<file path="config.mk">
export PLATFORM = ihp-sg13g2
export DESIGN_NAME = pipeline_hazard_ctrl
export DESIGN_NICKNAME = d
export VERILOG_FILES = /design/src/rtl/pipeline_hazard_ctrl.sv
export SDC_FILE = /design/constraint.sdc
export NUM_CORES = 1
export LEC_CHECK = 0
export ABC_CLOCK_PERIOD_IN_PS = 2000
export CAP_MARGIN = 25
export CORE_AREA = 24 24 87 90
export DETAILED_ROUTE_END_ITERATION = 12
export DIE_AREA = 0 0 111 114
export DONT_BUFFER_PORTS = 1
export HOLD_SLACK_MARGIN = 0.06
export PLACE_DENSITY = 0.39
export SYNTH_ARGS = -nofsm -noshare
export SYNTH_HDL_FRONTEND = slang
export SYNTH_SLANG_ARGS = --single-unit
</file>
<file path="constraint.sdc">
create_clock -name clk -period 2 [get_ports clk]
set_clock_uncertainty 0.1 [all_clocks]
set_input_delay 0.2 -clock clk [delete_from_list [all_inputs] [get_ports clk]]
set_output_delay 0.2 -clock clk [all_outputs]
set_load 0.03 [all_outputs]
</file>
<file path="src/rtl/pipeline_hazard_ctrl.sv">
// pipeline_hazard_ctrl
//   Hazard control for a single-issue pipeline. It detects EX->ID forwarding
//   opportunities and load-use hazards. It also sequences multi-cycle
//   load-use stalls and branch-flush windows.
//
// Parameters
//   LOAD_LAT   load-use stall length in cycles (1..7)
//   BR_PENALTY flush length in cycles after a taken branch/jump (1..7)
//   CNT_W      width of the stall/flush performance counter
//
// Ports
//   clk, rst            clock; synchronous active-high reset
//   id_aa, id_ba        ID-stage source register addresses (A, B)
//   id_ma, id_mb        ID operand muxes select PC / immediate (no reg read)
//   ex_da, ex_rw, ex_md EX destination, write enable, result source (01=load)
//   br_taken            EX branch/jump resolved taken
//   cnt_clr             synchronous clear of perf_cnt
//   ha, hb              forward EX result to BUS_A / BUS_B
//   stall, bubble       hold PC+IF/ID; inject NOP into ID/EX
//   flush               squash the IF/ID instruction
//   busy                controller is not in RUN
//   perf_cnt            saturating count of cycles with stall or flush
//
// Configuration
//   HAZ_PERF_CNT_EN     when defined, perf_cnt is a real counter; otherwise
//                       perf_cnt is tied to zero and cnt_clr is ignored.
module pipeline_hazard_ctrl #(
  parameter int unsigned LOAD_LAT   = 1,
  parameter int unsigned BR_PENALTY = 2,
  parameter int unsigned CNT_W      = 16
) (
  input  logic             clk,
  input  logic             rst,
  input  logic [4:0]       id_aa,
  input  logic [4:0]       id_ba,
  input  logic             id_ma,
  input  logic             id_mb,
  input  logic [4:0]       ex_da,
  input  logic             ex_rw,
  input  logic [1:0]       ex_md,
  input  logic             br_taken,
  input  logic             cnt_clr,
  output logic             ha,
  output logic             hb,
  output logic             stall,
  output logic             bubble,
  output logic             flush,
  output logic             busy,
  output logic [CNT_W-1:0] perf_cnt
);

  typedef enum logic [1:0] {
    RUN    = 2'd0,
    LSTALL = 2'd1,
    BFLUSH = 2'd2
  } state_t;

  // The detection cycle in RUN is already the first stall/flush cycle.
  // The FSM therefore covers only the remaining LAT-1 cycles. cyc holds the
  // cycles still to run after the current one, and a length of 1 never
  // leaves RUN.
  localparam bit       LD_MULTI  = (LOAD_LAT > 1);
  localparam bit       BR_MULTI  = (BR_PENALTY > 1);
  localparam logic [2:0] LD_RELOAD = LD_MULTI ? 3'(LOAD_LAT - 2)   : 3'd0;
  localparam logic [2:0] BR_RELOAD = BR_MULTI ? 3'(BR_PENALTY - 2) : 3'd0;

  state_t     state, state_nx;
  logic [2:0] cyc, cyc_nx;

  logic dst_ok, match_a, match_b, is_load, load_use;

  always_comb begin
    dst_ok   = ex_rw && (ex_da != '0);
    match_a  = (ex_da == id_aa) && !id_ma;
    match_b  = (ex_da == id_ba) && !id_mb;
    is_load  = (ex_md == 2'b01);
    load_use = dst_ok && is_load && (match_a || match_b);
  end

  always_ff @(posedge clk) begin
    if (rst) begin
      state <= RUN;
      cyc   <= '0;
    end else begin
      state <= state_nx;
      cyc   <= cyc_nx;
    end
  end

  always_comb begin
    state_nx = state;
    cyc_nx   = cyc;
    ha       = 1'b0;
    hb       = 1'b0;
    stall    = 1'b0;
    bubble   = 1'b0;
    flush    = 1'b0;

    case (state)
      RUN: begin
        ha     = dst_ok && !is_load && match_a;
        hb     = dst_ok && !is_load && match_b;
        flush  = br_taken;
        stall  = load_use && !br_taken;
        bubble = load_use && !br_taken;
        if (br_taken) begin
          if (BR_MULTI) begin
            state_nx = BFLUSH;
            cyc_nx   = BR_RELOAD;
          end
        end else if (load_use && LD_MULTI) begin
          state_nx = LSTALL;
          cyc_nx   = LD_RELOAD;
        end
      end
      LSTALL: begin
        stall  = 1'b1;
        bubble = 1'b1;
        flush  = br_taken;
        if (br_taken) begin
          state_nx = BR_MULTI ? BFLUSH : RUN;
          cyc_nx   = BR_RELOAD;
        end else if (cyc == '0) begin
          state_nx = RUN;
        end else begin
          cyc_nx = cyc - 3'd1;
        end
      end
      BFLUSH: begin
        flush  = 1'b1;
        bubble = 1'b1;
        if (cyc == '0) begin
          state_nx = RUN;
        end else begin
          cyc_nx = cyc - 3'd1;
        end
      end
      default: begin
        state_nx = RUN;
        cyc_nx   = '0;
      end
    endcase

    if (rst) begin
      ha     = 1'b0;
      hb     = 1'b0;
      stall  = 1'b0;
      bubble = 1'b0;
      flush  = 1'b0;
    end
  end

  assign busy = (state != RUN);

`ifdef HAZ_PERF_CNT_EN
  logic [CNT_W-1:0] cnt_q;

  always_ff @(posedge clk) begin
    if (rst || cnt_clr) begin
      cnt_q <= '0;
    end else if ((stall || flush) && (cnt_q != '1)) begin
      cnt_q <= cnt_q + CNT_W'(1);
    end
  end

  assign perf_cnt = cnt_q;
`else
  logic unused_cnt_clr;
  assign unused_cnt_clr = cnt_clr;
  assign perf_cnt       = '0;
`endif

endmodule

</file>
<file path="ihp-sg13g2_excerpts/config.mk">
# From ihp-sg13g2/config.mk (excerpt)
# The design's config.mk overrides what is set with ?=.
export DONT_USE_CELLS += \
sg13g2_lgcp_1 \
sg13g2_sighold \
sg13g2_slgcp_1 \
sg13g2_dfrbp_2
export MIN_ROUTING_LAYER    ?= Metal2
export MAX_ROUTING_LAYER    ?= Metal5
</file>
<file path="ihp-sg13g2_excerpts/tech.lef">
# From ihp-sg13g2/lef/sg13g2_tech.lef (excerpt)
LAYER Metal1
  TYPE ROUTING ;
  DIRECTION HORIZONTAL ;
  PITCH 0.42 ;
  WIDTH 0.16 ;
END Metal1
LAYER Metal2
  TYPE ROUTING ;
  DIRECTION VERTICAL ;
  PITCH 0.48 ;
  WIDTH 0.20 ;
END Metal2
LAYER Metal3
  TYPE ROUTING ;
  DIRECTION HORIZONTAL ;
  PITCH 0.42 ;
  WIDTH 0.20 ;
END Metal3
LAYER Metal4
  TYPE ROUTING ;
  DIRECTION VERTICAL ;
  PITCH 0.48 ;
  WIDTH 0.20 ;
END Metal4
LAYER Metal5
  TYPE ROUTING ;
  DIRECTION HORIZONTAL ;
  PITCH 0.42 ;
  WIDTH 0.20 ;
END Metal5
# From ihp-sg13g2/lef/sg13g2_stdcell.lef (excerpt)
SITE CoreSite
  CLASS CORE ;
  SIZE 0.48 BY 3.78 ;
END CoreSite
</file>
<file path="ihp-sg13g2_excerpts/setRC.tcl">
# From ihp-sg13g2/setRC.tcl (excerpt)
# Resistance in kohm and capacitance in pF, per um of wire. Final timing uses extracted values instead.
set_layer_rc -layer Metal2 -resistance 2.53519E-03 -capacitance 1.69121E-04
set_layer_rc -layer Metal3 -resistance 1.54329E-03 -capacitance 1.82832E-04
set_layer_rc -layer Metal4 -resistance 6.31424E-04 -capacitance 1.66454E-04
set_layer_rc -layer Metal5 -resistance 6.84051E-04 -capacitance 8.57431E-05
set_wire_rc -signal -resistance 2.07259E-03 -capacitance 1.73072E-04
set_wire_rc -clock -resistance 2.48603E-03 -capacitance 1.44812E-04
</file>
<file path="ihp-sg13g2_excerpts/cells.lib">
/* Parts of the Liberty data used for synthesis and timing (excerpt, values as in the source). It
   holds, for a selection of cell families, the type with the most total area after synthesis of run
   1. It also covers part of the worst setup path after layout of run 1. Delay tables are given for
   some arcs of that path. Other cells, attributes and tables are omitted. */
/* ihp-sg13g2/lib/sg13g2_stdcell_typ_1p20V_25C.lib */
library (sg13g2_stdcell_typ_1p20V_25C) {
  delay_model : table_lookup;
  capacitive_load_unit (1,pf);
  leakage_power_unit : "1pW";
  time_unit : "1ns";
  voltage_unit : "1V";
  nom_temperature : 25;
  nom_voltage : 1.2;
  operating_conditions (sg13g2_stdcell_typ_1p20V_25C) {
    process : 1;
    temperature : 25;
    voltage : 1.2;
  }
  lu_table_template (TIMING_DELAY_7x7ds1) {
    variable_1 : input_net_transition;
    variable_2 : total_output_net_capacitance;
  }
  cell (sg13g2_a21oi_1) {
    area : 9.072;
    cell_leakage_power : 114.477;
    pin (Y) {
      direction : "output";
      function : "!((A1*A2)+B1)";
    }
    pin (A1) {
      direction : "input";
      capacitance : 0.00301392;
    }
    pin (A2) {
      direction : "input";
      capacitance : 0.00304949;
    }
    pin (B1) {
      direction : "input";
      capacitance : 0.00287829;
    }
  }
  cell (sg13g2_buf_1) {
    area : 7.2576;
    cell_leakage_power : 110.317;
    pin (X) {
      direction : "output";
      function : "A";
    }
    pin (A) {
      direction : "input";
      capacitance : 0.00226339;
    }
  }
  cell (sg13g2_dfrbpq_1) {
    area : 48.9888;
    cell_leakage_power : 510.516;
    pin (Q) {
      direction : "output";
      function : "IQ";
    }
    pin (CLK) {
      direction : "input";
      capacitance : 0.00276968;
    }
    pin (D) {
      direction : "input";
      capacitance : 0.00141962;
    }
    pin (RESET_B) {
      direction : "input";
      capacitance : 0.00508666;
    }
    ff (IQ,IQN) {
      clear : "RESET_B'";
      clocked_on : "CLK";
      next_state : "D";
    }
  }
  cell (sg13g2_nor2_2) {
    area : 10.8864;
    pin (Y) {
      direction : "output";
      function : "!(A+B)";
      timing () {
        related_pin : "B";
        timing_sense : negative_unate;
        timing_type : combinational;
        cell_rise (TIMING_DELAY_7x7ds1) {
          index_1 ("0.0186, 0.0966, 0.174, 0.3294, 0.6408, 1.263, 2.5074");
          index_2 ("0.001, 0.0234, 0.039, 0.0648, 0.108, 0.18, 0.3");
          values ( \
            "0.0310609, 0.0993172, 0.144975, 0.219761, 0.344584, 0.552478, 0.899323", \
            "0.0515849, 0.133242, 0.179925, 0.255235, 0.380412, 0.588677, 0.935714", \
            "0.062146, 0.161613, 0.212425, 0.289809, 0.415365, 0.623506, 0.970105", \
            "0.0767924, 0.204997, 0.266687, 0.354271, 0.486423, 0.696637, 1.04305", \
            "0.0960221, 0.26652, 0.346924, 0.456857, 0.612191, 0.839146, 1.19266", \
            "0.121341, 0.34647, 0.454533, 0.599503, 0.797765, 1.07213, 1.46405", \
            "0.153764, 0.45101, 0.594452, 0.790402, 1.05603, 1.41106, 1.90204" \
          );
        }
      }
    }
    pin (A) {
      direction : "input";
      capacitance : 0.00580332;
    }
    pin (B) {
      direction : "input";
      capacitance : 0.00560432;
    }
  }
  cell (sg13g2_nor4_1) {
    area : 10.8864;
    cell_leakage_power : 99.7618;
    pin (Y) {
      direction : "output";
      function : "!(A+B+C+D)";
    }
    pin (A) {
      direction : "input";
      capacitance : 0.00298675;
    }
    pin (B) {
      direction : "input";
      capacitance : 0.003003;
    }
    pin (C) {
      direction : "input";
      capacitance : 0.00297233;
    }
    pin (D) {
      direction : "input";
      capacitance : 0.00283259;
    }
  }
  cell (sg13g2_or2_1) {
    area : 9.072;
    pin (X) {
      direction : "output";
      function : "(A+B)";
      timing () {
        related_pin : "A";
        timing_sense : positive_unate;
        timing_type : combinational;
        cell_fall (TIMING_DELAY_7x7ds1) {
          index_1 ("0.0186, 0.0966, 0.174, 0.3294, 0.6408, 1.263, 2.5074");
          index_2 ("0.001, 0.0234, 0.039, 0.0648, 0.108, 0.18, 0.3");
          values ( \
            "0.0927283, 0.157376, 0.193404, 0.251186, 0.347438, 0.507274, 0.773598", \
            "0.122088, 0.187558, 0.223618, 0.281505, 0.377676, 0.537585, 0.803749", \
            "0.142595, 0.209748, 0.246085, 0.304107, 0.400403, 0.56034, 0.826462", \
            "0.172335, 0.242905, 0.279786, 0.338107, 0.434607, 0.594686, 0.861024", \
            "0.213307, 0.291009, 0.328787, 0.387454, 0.484162, 0.64445, 0.910705", \
            "0.26711, 0.357022, 0.396859, 0.456482, 0.553222, 0.713341, 0.979829", \
            "0.336375, 0.446058, 0.490839, 0.553883, 0.653295, 0.813734, 1.08136" \
          );
        }
      }
    }
    pin (A) {
      direction : "input";
      capacitance : 0.00246875;
    }
    pin (B) {
      direction : "input";
      capacitance : 0.00229712;
    }
  }
  cell (sg13g2_xor2_1) {
    area : 14.5152;
    cell_leakage_power : 184.817;
    pin (X) {
      direction : "output";
      function : "(A^B)";
    }
    pin (A) {
      direction : "input";
      capacitance : 0.00574527;
    }
    pin (B) {
      direction : "input";
      capacitance : 0.00513561;
    }
  }
}
</file>
Word-level counts from Yosys, hierarchy flattened. Index checks and enable logic that the tools add are counted.

Bits in registers: 5. Memory bits (read-only): 0. Memories kept: 0. Latch bits: 0. Input bits: 24. Output and inout bits: 22. Bits in writable memories: 0. Word-level logic and storage cells: 47.

Divide/modulo/power cells: 0. Add/sub/neg operators: 1. Bitwise gates (word level): 0. Muxes and demuxes: 18. Order comparisons: 0. Shift operators: 0. Reductions and logical operators: 20. Eq/ne operators: 6. $mul: 0.

Operators with widths (count): equality test 5 bit (2); logical AND 1 bit (9); 2-to-1 mux 3 bit (3); case mux 3 bit (3 select lines) (1); 2-to-1 mux 1 bit (7); 2-to-1 mux 2 bit (3); case mux 1 bit (2 select lines) (3); case mux 2 bit (3 select lines) (1); nonzero test 5 bit (1); equality test 2 x 1 -> 1 bit, second input constant (2); logical NOT 1 bit (4); OR reduction 2 bit (2); logical NOT 3 bit (1); subtractor 3 x 1 -> 3 bit, second input constant (1); equality test 2 bit, second input constant (1); logical NOT 2 bit (1); != test 2 bit, second input constant (1); nonzero test 2 bit (1); logical OR 1 bit (1).

Depth between registers and ports, before layout. Gate-level depths: netlist of run 1.

Word-level depth: 7. Gate-level depth with buffers: 4. Depth with buffers taken out: 4.

Worst setup path before layout of run 1. Ideal clock, no wire load.

Path kind: reg2out. Start: register state[1]. End: output port ha. Data required time: 1.700 ns. Arrival: 0.957 ns. Slack: 0.743 ns. Path buffers: 0. Stages on the path, launching flop included: 4. Path through: dfrbpq_1 -> or2_1 -> nand3b_1 -> nor4_1.

Cells in the longest elaborated chain, start to end: 3.

Ends and longest elaborated chain: start, declared (line 67) `state_t state, state_nx;`; start signal, assigned (line 85) `state <= state_nx;`; logical NOT 2 bit (line 99) `case (state)`; 2-to-1 mux 1 bit (line 99); 2-to-1 mux 1 bit (line 144) `if (rst) begin`; end, declared (line 43) `output logic ha,`.

No other way between the ends.

Worst setup path in the final report of run 1.
Start: register state[1]. End: output port bubble.

Cells in the longest elaborated chain, start to end: 4. Elaborated cells between the ends (all ways): 6. Those cells by class: eq/ne (2); mux (2); reduce/logical (2).

Ends and longest elaborated chain: equality test 2 bit / equality test 2 x 1 -> 1 bit (equally long branches) (line 99); OR reduction 2 bit (no source line); case mux 1 bit (2 select lines) (*) (line 99); 2-to-1 mux 1 bit (*) (line 144); end, declared (line 46) `output logic bubble,`.

Every way passes the cells marked *; elsewhere a longest branch is shown, timed or not.

Cells and area after synthesis of run 1, for the excerpt's cell types.
Cells by type: dfrbpq_1 (count 5, area 244.9 sq um); xor2_1 (count 10, area 145.2 sq um); buf_1 (count 16, area 116.1 sq um); nor4_1 (count 5, area 54.4 sq um); a21oi_1 (count 5, area 45.4 sq um); or2_1 (count 4, area 36.3 sq um); nor2_2 (count 1, area 10.9 sq um); types not in the excerpt (15) (count 31, area 284.8 sq um); total (count 77, area 938.0 sq um).

Cell delays on the worst setup path of the routed design of run 1. With extracted wires. A load is pins plus wire; the timer also models wire resistance, so a delay can differ from the table's value at that load.

Path kind: reg2out. Launch clock arrival: 0.1437 ns.

Arc by arc: dfrbpq_1 (timing arc CLK -> Q, edges rise -> fall, wire delay to the input 0.0000 ns, input transition 0.0420 ns, load capacitance 0.0182 pF, cell delay 0.2076 ns, arrival at the output 0.3514 ns); or2_1 (timing arc A -> X, edges fall -> fall, wire delay to the input 0.0002 ns, input transition 0.0638 ns, load capacitance 0.0452 pF, cell delay 0.2245 ns, arrival at the output 0.5760 ns); nor2_2 (timing arc B -> Y, edges fall -> rise, wire delay to the input 0.0002 ns, input transition 0.1488 ns, load capacitance 0.0219 pF, cell delay 0.1460 ns, arrival at the output 0.7222 ns); nand4_1 (timing arc D -> Y, edges rise -> fall, wire delay to the input 0.0002 ns, input transition 0.1268 ns, load capacitance 0.0100 pF, cell delay 0.1897 ns, arrival at the output 0.9121 ns); o21ai_1 (timing arc A2 -> Y, edges fall -> rise, wire delay to the input 0.0001 ns, input transition 0.1440 ns, load capacitance 0.0368 pF, cell delay 0.3654 ns, arrival at the output 1.2776 ns).

Arrival: 1.2784 ns. Data required time: 1.7000 ns. Slack: 0.4216 ns.

==> flow_metrics.env, run 1 <==
export IMPL_core_um2=3800
export IMPL_antenna_found_initial=0
export IMPL_root_buffer="buf_2"
export IMPL_drive_gt1_share_pct=4.55
export IMPL_place_hpwl_um=2340
export IMPL_end_kind="output pin"
export IMPL_critPathLaunchType="flip-flop"
export IMPL_route_vias_total=461
export IMPL_wl_um=2620
export IMPL_io_pins=46
export IMPL_synth_area_leader_cell="dfrbpq_1"
export IMPL_syn_avg_cell_area_um2=12.2
export IMPL_synthTopCellsByArea="dfrbpq_1, xor2_1, buf_1"
export IMPL_path_cells="or2_1, nor2_2, nand4_1, o21ai_1"
export IMPL_crit_type="flip-flop to output pin"
export IMPL_multi_input_area_um2=546
export IMPL_clk_pin_slew_ns=0.04
export IMPL_finalCritPeriodShare_pct=78.9
export IMPL_p_seq_share_pct=54.4
export IMPL_cts_resized_gates=0
export IMPL_power_mw=0.255
export IMPL_metal2_length_um=1440
export IMPL_antenna_left=0
export IMPL_maxSlewHeadroom_pct=84.6
export IMPL_n_antenna_cell=0
export IMPL_clk_latency_ns=0.14
export IMPL_critPathSlowestCell="o21ai_1"
export IMPL_fillers=277
export IMPL_drt_iter0_drc=17
export IMPL_setup_tns_ns=0
export IMPL_swShare_pct=27.2
export IMPL_power_frac_clock_pct=22.5
export IMPL_clkSinkCount=5
export IMPL_cts_tree="done"
export IMPL_period_needed_ns=1.58
export IMPL_final_util_pct=27.3
export IMPL_p_leak_nw=173
export IMPL_area_growth_pct=10.8
export IMPL_netlist_area_um2=938
export IMPL_worstMarginPinSlew_ns=0.385
export IMPL_hold_path_class="input pin to flip-flop"
export IMPL_powerDensity_nw_per_um2=245
export IMPL_required_ns=1.70
export IMPL_drt_pass1_iter_count=4
export IMPL_p_sw_mw=0.0693
export IMPL_gr_total_overflow=0
export IMPL_clockBufferDepth=2
export IMPL_metal3_length_um=1170
export IMPL_place_gp_congestion=0.523
export IMPL_route_metal4_wl_um=9
export IMPL_rsz0062_at_grt="no"
export IMPL_initial_core_util_pct=24.7
export IMPL_synth_seq_cells=5
export IMPL_grt_usage_pct=2.97
export IMPL_grt_max_degree=6
export IMPL_power_internal_mw=0.185
export IMPL_ys_top_cells_by_count="buf_1, xor2_1, a21oi_1, dfrbpq_1, nor4_1"
export IMPL_grt_pass1_vias=505
export IMPL_rows=16
export IMPL_vdd_ir_drop_max_v=0.00115
export IMPL_hold_violations=0
export IMPL_grt_pass1_wl_um=3840
export IMPL_htree_levels=1
export IMPL_wl_per_cell_um=29.8
export IMPL_postSynthCellCount=77
export IMPL_drv_cap=0
export IMPL_slew_viol_final=0
export IMPL_yosysMostFrequentCell="buf_1"
export IMPL_die_h_um=114
export IMPL_taps=0
export IMPL_synth_top_area_share_pct=26.1
export IMPL_crit_buf_inv=0
export IMPL_cp_max_fo=5
export IMPL_setup_violations=0
export IMPL_ys_types=22
export IMPL_die_area_um2=12700
export IMPL_num_nets_final=113
export IMPL_cpPeakStageDelay_ns=0.37
export IMPL_synth_ff_type="dfrbpq_1"
export IMPL_die_w_um=111
export IMPL_yosysWarnings=1
export IMPL_yosysSeqAreaShare_pct=26.1
export IMPL_fanout_violations=0
export IMPL_drc=0
export IMPL_fmax_mhz=634
export IMPL_portBuffers=0
export IMPL_comb_power_share_pct=23.0
export IMPL_arrival_ns=1.28
export IMPL_via_per_inst=5.24
export IMPL_seqCellArea_um2=245
export IMPL_cts_buffers=3
export IMPL_outcome="complete, no violations"
export IMPL_cp_top_family="simple AND/OR/NAND/NOR gates"
==> area by class of cell <==
| cell class | instances | share of cell area [%] |
|---|---|---|
| Multi-Input combinational cell | 51 | 52.5 |
| Sequential cell | 5 | 23.6 |
| Tie cell | 21 | 14.7 |
| Timing Repair Buffer | 4 | 4.54 |
| Clock buffer | 3 | 2.62 |
| Inverter | 3 | 1.57 |
| Clock inverter | 1 | 0.524 |
==> path summary, 6_finish.rpt <==
check | start | cells after the start | to | slack (ns)
setup / recovery | state[1] | 4 | bubble | 0.42
hold / removal | br_taken | 2 | state[1] | 0.09
setup reg to reg | state[1] | 4 | cyc[1] | 1.04
hold reg to reg | cyc[2] | 2 | cyc[2] | 0.20
==> cell families after synthesis <==
| family | Yosys count | synth area share, % |
|---|---|---|
| other | 2 | 1.55 |
| buffers and inverters | 19 | 14.1 |
| DFF | 5 | 26.1 |
| AOI/OAI and AO/OA | 12 | 12.8 |
| and+or+nand+nor | 29 | 30.0 |
| xor gates and xnor gates | 10 | 15.5 |
==> power groups by stage <==
stage,logic [mW],registers [mW],clock network [mW]
after global routing,0.0647,0.139,0.0647
after floorplan,0.0543,0.140,0
after CTS,0.0566,0.139,0.0597
after detailed placement,0.0534,0.140,0
after global placement,0.0530,0.140,0
final,0.0587,0.139,0.0573
==> layout by cell type (no fill, tap or decap), types with 5 or more instances in the layout <==
master	instances
tiehi	5
a21oi_1	5
tielo	16
xor2_1	10
dfrbpq_1	5
nor4_1	5
==> sequential cells by signal, indices dropped and copies added, names as in the netlist <==
| name | cells |
|---|---|
| cyc | 3 |
| state | 2 |
==> stage by stage <==
step / cell area, µm² / instances / setup slack [ns] / hold WS, ns
floorplan: 1080 / 96 / 0.743 / 0.153
global placement: 974 / 82 / 0.608 / 0.160
detailed placement: 974 / 82 / 0.592 / 0.162
CTS: 1040 / 88 / 0.419 / 0.0918
global route: 1040 / 88 / 0.317 / 0.0934
finish: 1040 / 88 / 0.422 / 0.0944
==> per-layer routing <==
layer / global-route usage [%] / share of wire [%] / up-vias
Metal5: 0 / 0 / -
Metal4: 0 / 0.34 / 0
Metal3: 4.80 / 45 / 4
Metal2: 7.44 / 55 / 207
Metal1: - / - / 250
==> what timing repair did <==
item                      4_1_cts  5_1_grt
hold endpoints to repair        5        0
hold buffers                    2        0
setup buffers                   0        0
(Power assumes the default switching activity.)
==> run 2: changes to the inputs <==
--- a/config.mk
+++ b/config.mk
@@ -5,7 +5,7 @@
 export SDC_FILE = /design/constraint.sdc
 export NUM_CORES = 1
 export LEC_CHECK = 0
-export ABC_CLOCK_PERIOD_IN_PS = 2000
+export ABC_CLOCK_PERIOD_IN_PS = 1500
 export CAP_MARGIN = 25
 export CORE_AREA = 24 24 87 90
 export DETAILED_ROUTE_END_ITERATION = 12
==> constraint.sdc (replaced) <==
create_clock -name clk -period 1.5 [get_ports clk]
set_clock_uncertainty 0.1 [all_clocks]
set_input_delay 0.15 -clock clk [delete_from_list [all_inputs] [get_ports clk]]
set_output_delay 0.15 -clock clk [all_outputs]
set_load 0.03 [all_outputs]
==> run 2 against run 1 <==
  * Clock-buffer cell count unchanged
  * Combinational power increased by 41%
  * Via count increased by 4.3%
  * Core utilization increased by 1.0 points
  * Non-clock buffer count increased by 4
  * Sequential cell count unchanged
  * Clock power increased by 38%
  * Sequential share of layout area decreased by 0.83 points
  * Design area increased by 3.7%
  * First-iteration DRC count decreased by 12%
  * Largest cell class unchanged
  * Largest power group unchanged
==> flow_metrics.env, run 2 (synthesized netlist as in run 1, its figures left out) <==
export IMPL_hold_violations=0
export IMPL_multi_input_area_um2=546
export IMPL_critPathLaunchType="input pin"
export IMPL_fin_cells=92
export IMPL_fmax_mhz=717
export IMPL_maxSlewHeadroom_pct=88.1
export IMPL_cts_tree="done"
export IMPL_n_antenna_cell=0
export IMPL_place_gp_congestion=0.520
export IMPL_grt_pass1_vias=541
export IMPL_root_buffer="buf_2"
export IMPL_cts_buffers=3
export IMPL_drc=0
export IMPL_metal2_length_um=1500
export IMPL_antenna_left=0
export IMPL_grt_usage_pct=2.95
export IMPL_arrival_ns=1.14
export IMPL_vdd_ir_drop_max_v=0.00274
export IMPL_largest_reg_flops=3
export IMPL_drt_iter0_drc=15
export IMPL_clkSinkCount=5
export IMPL_finalCritPeriodShare_pct=92.9
export IMPL_clockBufferDepth=2
export IMPL_initial_core_util_pct=24.7
export IMPL_setup_violations=0
export IMPL_required_ns=1.25
export IMPL_place_hpwl_um=2350
export IMPL_drt_pass1_iter_count=4
export IMPL_io_pins=46
export IMPL_core_um2=3800
export IMPL_top_regs="cyc (3), state (2)"
export IMPL_gr_total_overflow=0
export IMPL_dp_cells=85
export IMPL_worstMarginPinSlew_ns=0.298
export IMPL_regMostFlops="cyc"
export IMPL_via_per_inst=5.23
export IMPL_hold_path_class="input pin to flip-flop"
export IMPL_wl_um=2700
export IMPL_grt_max_degree=6
export IMPL_drive_gt1_share_pct=4.35
export IMPL_num_nets_final=117
export IMPL_rsz0062_at_grt="no"
export IMPL_outcome="complete, no violations"
export IMPL_taps=0
export IMPL_end_kind="output pin"
export IMPL_route_metal4_wl_um=13
export IMPL_die_area_um2=12700
export IMPL_cts_resized_gates=0
export IMPL_fillers=286
export IMPL_p_leak_nw=169
export IMPL_portBuffers=0
export IMPL_seqCellArea_um2=245
export IMPL_clk_latency_ns=0.15
export IMPL_clk_pin_slew_ns=0.04
export IMPL_drv_cap=0
export IMPL_wl_per_cell_um=29.3
export IMPL_layout_commonest_cell="tielo"
export IMPL_cp_max_fo=4
export IMPL_period_needed_ns=1.39
export IMPL_fanout_violations=0
export IMPL_route_vias_total=481
export IMPL_slew_viol_final=0
export IMPL_layout_common_cells="tielo, xor2_1"
export IMPL_setup_tns_ns=0
export IMPL_die_w_um=111
export IMPL_crit_type="input pin to output pin"
export IMPL_area_growth_pct=14.9
export IMPL_metal3_length_um=1190
export IMPL_postCtsSetupBuffers=0
export IMPL_grt_pass1_wl_um=3860
export IMPL_rows=16
export IMPL_htree_levels=1
export IMPL_ctsHoldBuffers=3
export IMPL_antenna_found_initial=0
export IMPL_die_h_um=114
export IMPL_powerDensity_nw_per_um2=322
run 2: changes by cell type in the layout (fill, tap and decap cells not counted), sizes merged:
cell         change
buf              +3
dlygate4sd3      +1
run 2: worst max-delay path, stage by stage:
cell	delay (ns)
dlygate4sd3_1	0.39
nor2_2	0.12
nand4_1	0.17
o21ai_1	0.13
buf_1	0.18
run 2: path summary, 6_finish.rpt:
check / from / end / slack [ns] / cells after the start
hold reg to reg: cyc[2] / cyc[2] / 0.21 / 2
setup reg to reg: cyc[0] / state[1] / 0.36 / 4
hold / removal: br_taken / cyc[0] / 0.16 / 3
setup / recovery: br_taken / bubble / 0.11 / 5
run 2: final cells by class:
cell class,count,share of cell area [%]
flip-flops and latches,5,22.7
clock buffers,3,2.53
multi-input cells,51,50.7
repair buffers,8,7.91
inverters,3,1.52
clock inverters,1,0.505
tie cells,21,14.1
run 2: where the power goes:
group          total [mW]  internal (mW)  switching (mW)
clock network      0.0788         0.0413          0.0373
registers           0.185          0.183         0.00203
logic              0.0828         0.0263          0.0564
run 2: layer usage:
layer	vias up	GRT usage (%)	part of all wire (%)
Metal5	-	0	0
Metal4	0	0	0.48
Metal2	219	7.56	55
Metal3	4	4.63	44
Metal1	258	-	-
run 2: stage by stage:
stage                     instance area (µm²)  setup slack, ns  hold slack (ns)  total power [mW]  util [%]
after floorplan                          1080            0.293            0.103             0.259         -
after global placement                    996            0.324            0.110             0.259      26.2
after detailed placement                  996            0.329            0.111             0.260      26.2
after CTS                                1080            0.107            0.154             0.349      28.3
after global routing                     1080           0.0175            0.169             0.368      28.3
final                                    1080            0.106            0.161             0.347      28.3
==> run 3: changes to the inputs <==
--- a/config.mk
+++ b/config.mk
@@ -5,7 +5,7 @@
 export SDC_FILE = /design/constraint.sdc
 export NUM_CORES = 1
 export LEC_CHECK = 0
-export ABC_CLOCK_PERIOD_IN_PS = 1500
+export ABC_CLOCK_PERIOD_IN_PS = 1600
 export CAP_MARGIN = 25
 export CORE_AREA = 24 24 87 90
 export DETAILED_ROUTE_END_ITERATION = 12
==> constraint.sdc (replaced) <==
create_clock -name clk -period 1.6 [get_ports clk]
set_clock_uncertainty 0.1 [all_clocks]
set_input_delay 0.16 -clock clk [delete_from_list [all_inputs] [get_ports clk]]
set_output_delay 0.16 -clock clk [all_outputs]
set_load 0.03 [all_outputs]
==> run 3 against run 2 <==
  * Sequential share of layout area is the same
  * Hold slack worse by 0.097 ns
  * Setup slack improved by 0.12 ns
  * Via count shrank 5.2%
  * Sequential power is 6% lower
  * Critical path depth stayed put
  * Cell count did not move
  * Largest cell class unchanged
==> flow_metrics.env, run 3 (synthesized netlist as in run 1, its figures left out) <==
export IMPL_drc=0
export IMPL_critPathLaunchType="flip-flop"
export IMPL_rsz0062_at_grt="no"
export IMPL_maxSlewHeadroom_pct=88.2
export IMPL_top_regs="cyc (3), state (2)"
export IMPL_vdd_ir_drop_max_v=0.000962
export IMPL_multi_input_area_um2=546
export IMPL_crit_type="flip-flop to output pin"
export IMPL_hold_violations=0
export IMPL_postCtsSetupBuffers=0
export IMPL_largest_reg_flops=3
export IMPL_clockBufferDepth=2
export IMPL_area_growth_pct=14.9
export IMPL_regMostFlops="cyc"
export IMPL_io_pins=46
export IMPL_finalCritPeriodShare_pct=85.6
export IMPL_grt_pass1_vias=498
export IMPL_wl_um=2650
export IMPL_fillers=289
export IMPL_layout_common_cells="tielo, xor2_1"
export IMPL_place_hpwl_um=2370
export IMPL_critPathSlowestCell="dfrbpq_1"
export IMPL_period_needed_ns=1.37
export IMPL_path_cells="or2_1, buf_1, nand3b_1, nor4_1, buf_1"
export IMPL_metal2_length_um=1530
export IMPL_layout_commonest_cell="tielo"
export IMPL_fanout_violations=0
export IMPL_cts_tree="done"
export IMPL_powerDensity_nw_per_um2=299
export IMPL_cts_buffers=3
export IMPL_p_leak_nw=168
export IMPL_route_vias_total=456
export IMPL_clk_latency_ns=0.14
export IMPL_setup_violations=0
export IMPL_grt_max_degree=6
export IMPL_clk_pin_slew_ns=0.04
export IMPL_clkSinkCount=5
export IMPL_die_w_um=111
export IMPL_antenna_left=0
export IMPL_n_antenna_cell=0
export IMPL_hold_path_class="input pin to flip-flop"
export IMPL_route_metal4_wl_um=0
export IMPL_die_h_um=114
export IMPL_fmax_mhz=730
export IMPL_die_area_um2=12700
export IMPL_drv_cap=0
export IMPL_antenna_found_initial=0
export IMPL_required_ns=1.34
export IMPL_setup_tns_ns=0
export IMPL_htree_levels=1
export IMPL_gr_total_overflow=0
export IMPL_cpPeakStageDelay_ns=0.21
export IMPL_wl_per_cell_um=28.8
export IMPL_initial_core_util_pct=24.7
export IMPL_core_um2=3800
export IMPL_portBuffers=0
export IMPL_place_gp_congestion=0.523
export IMPL_root_buffer="buf_2"
export IMPL_grt_pass1_wl_um=3740
export IMPL_arrival_ns=1.11
export IMPL_hold_slack_ns=0.0642
export IMPL_taps=0
export IMPL_slew_viol_final=0
export IMPL_outcome="complete, no violations"
export IMPL_rows=16
export IMPL_drive_gt1_share_pct=4.35
export IMPL_worstMarginPinSlew_ns=0.295
export IMPL_drt_pass1_iter_count=3
export IMPL_via_per_inst=4.96
export IMPL_cp_max_fo=5
export IMPL_grt_usage_pct=2.93
export IMPL_drt_iter0_drc=11
export IMPL_num_nets_final=117
export IMPL_seqCellArea_um2=245
export IMPL_crit_top_cell="buf_1"
export IMPL_end_kind="output pin"
export IMPL_metal3_length_um=1130
run 3: cell counts in the layout (fill, tap and decap cells not counted):
No cell type changed its count.
run 3: area by class of cell:
cell class,instances,share of cell area [%]
timing repair buffer,8,7.91
multi-input combinational,51,50.7
clock buffer,3,2.53
sequential,5,22.7
tie,21,14.1
inverter,3,1.52
clock inverter,1,0.505
run 3: report_power, final:
group          switching [mW]  total, mW  internal (mW)
Combinational          0.0526     0.0773         0.0247
Clock                  0.0333     0.0721         0.0387
Sequential            0.00161      0.173          0.172
run 3: per-layer routing:
layer / vias to the layer above / track usage (%) / share of wire (%)
Metal1: 258 / - / -
Metal2: 198 / 7.67 / 58
Metal3: 0 / 4.46 / 42
Metal4: 0 / 0 / 0
Metal5: - / 0 / 0
run 3: per-stage QoR:
stage,util [%],power (mW),area (µm²),worst slack [ns],cells
2_1_floorplan,-,0.243,1080,0.383,96
3_3_place_gp,26.2,0.243,996,0.368,85
3_5_place_dp,26.2,0.244,996,0.370,85
4_1_cts,28.3,0.324,1080,0.203,92
5_1_grt,28.3,0.339,1080,0.121,92
6_report,28.3,0.323,1080,0.230,92
run 3: worst max-delay path, delay by kind of cell, from the launching register on:
family | cells | cell delay, ns
buf+inv | 2 | 0.33
flops | 1 | 0.21
simple gates | 3 | 0.42
run 3: worst paths after layout:
kind / from / to / slack (ns) / depth (start not counted)
worst max register to register: cyc[0] / state[1] / 0.49 / 4
worst min register to register: cyc[2] / cyc[2] / 0.22 / 2
worst max-delay path: state[1] / ha / 0.23 / 5
worst min-delay path: br_taken / cyc[2] / 0.06 / 3
run 3: repair_timing:
| item | in CTS | in global routing |
|---|---|---|
| gates resized for setup | 0 | 0 |
| hold endpoints to repair | 5 | 0 |
| hold buffers | 3 | 0 |
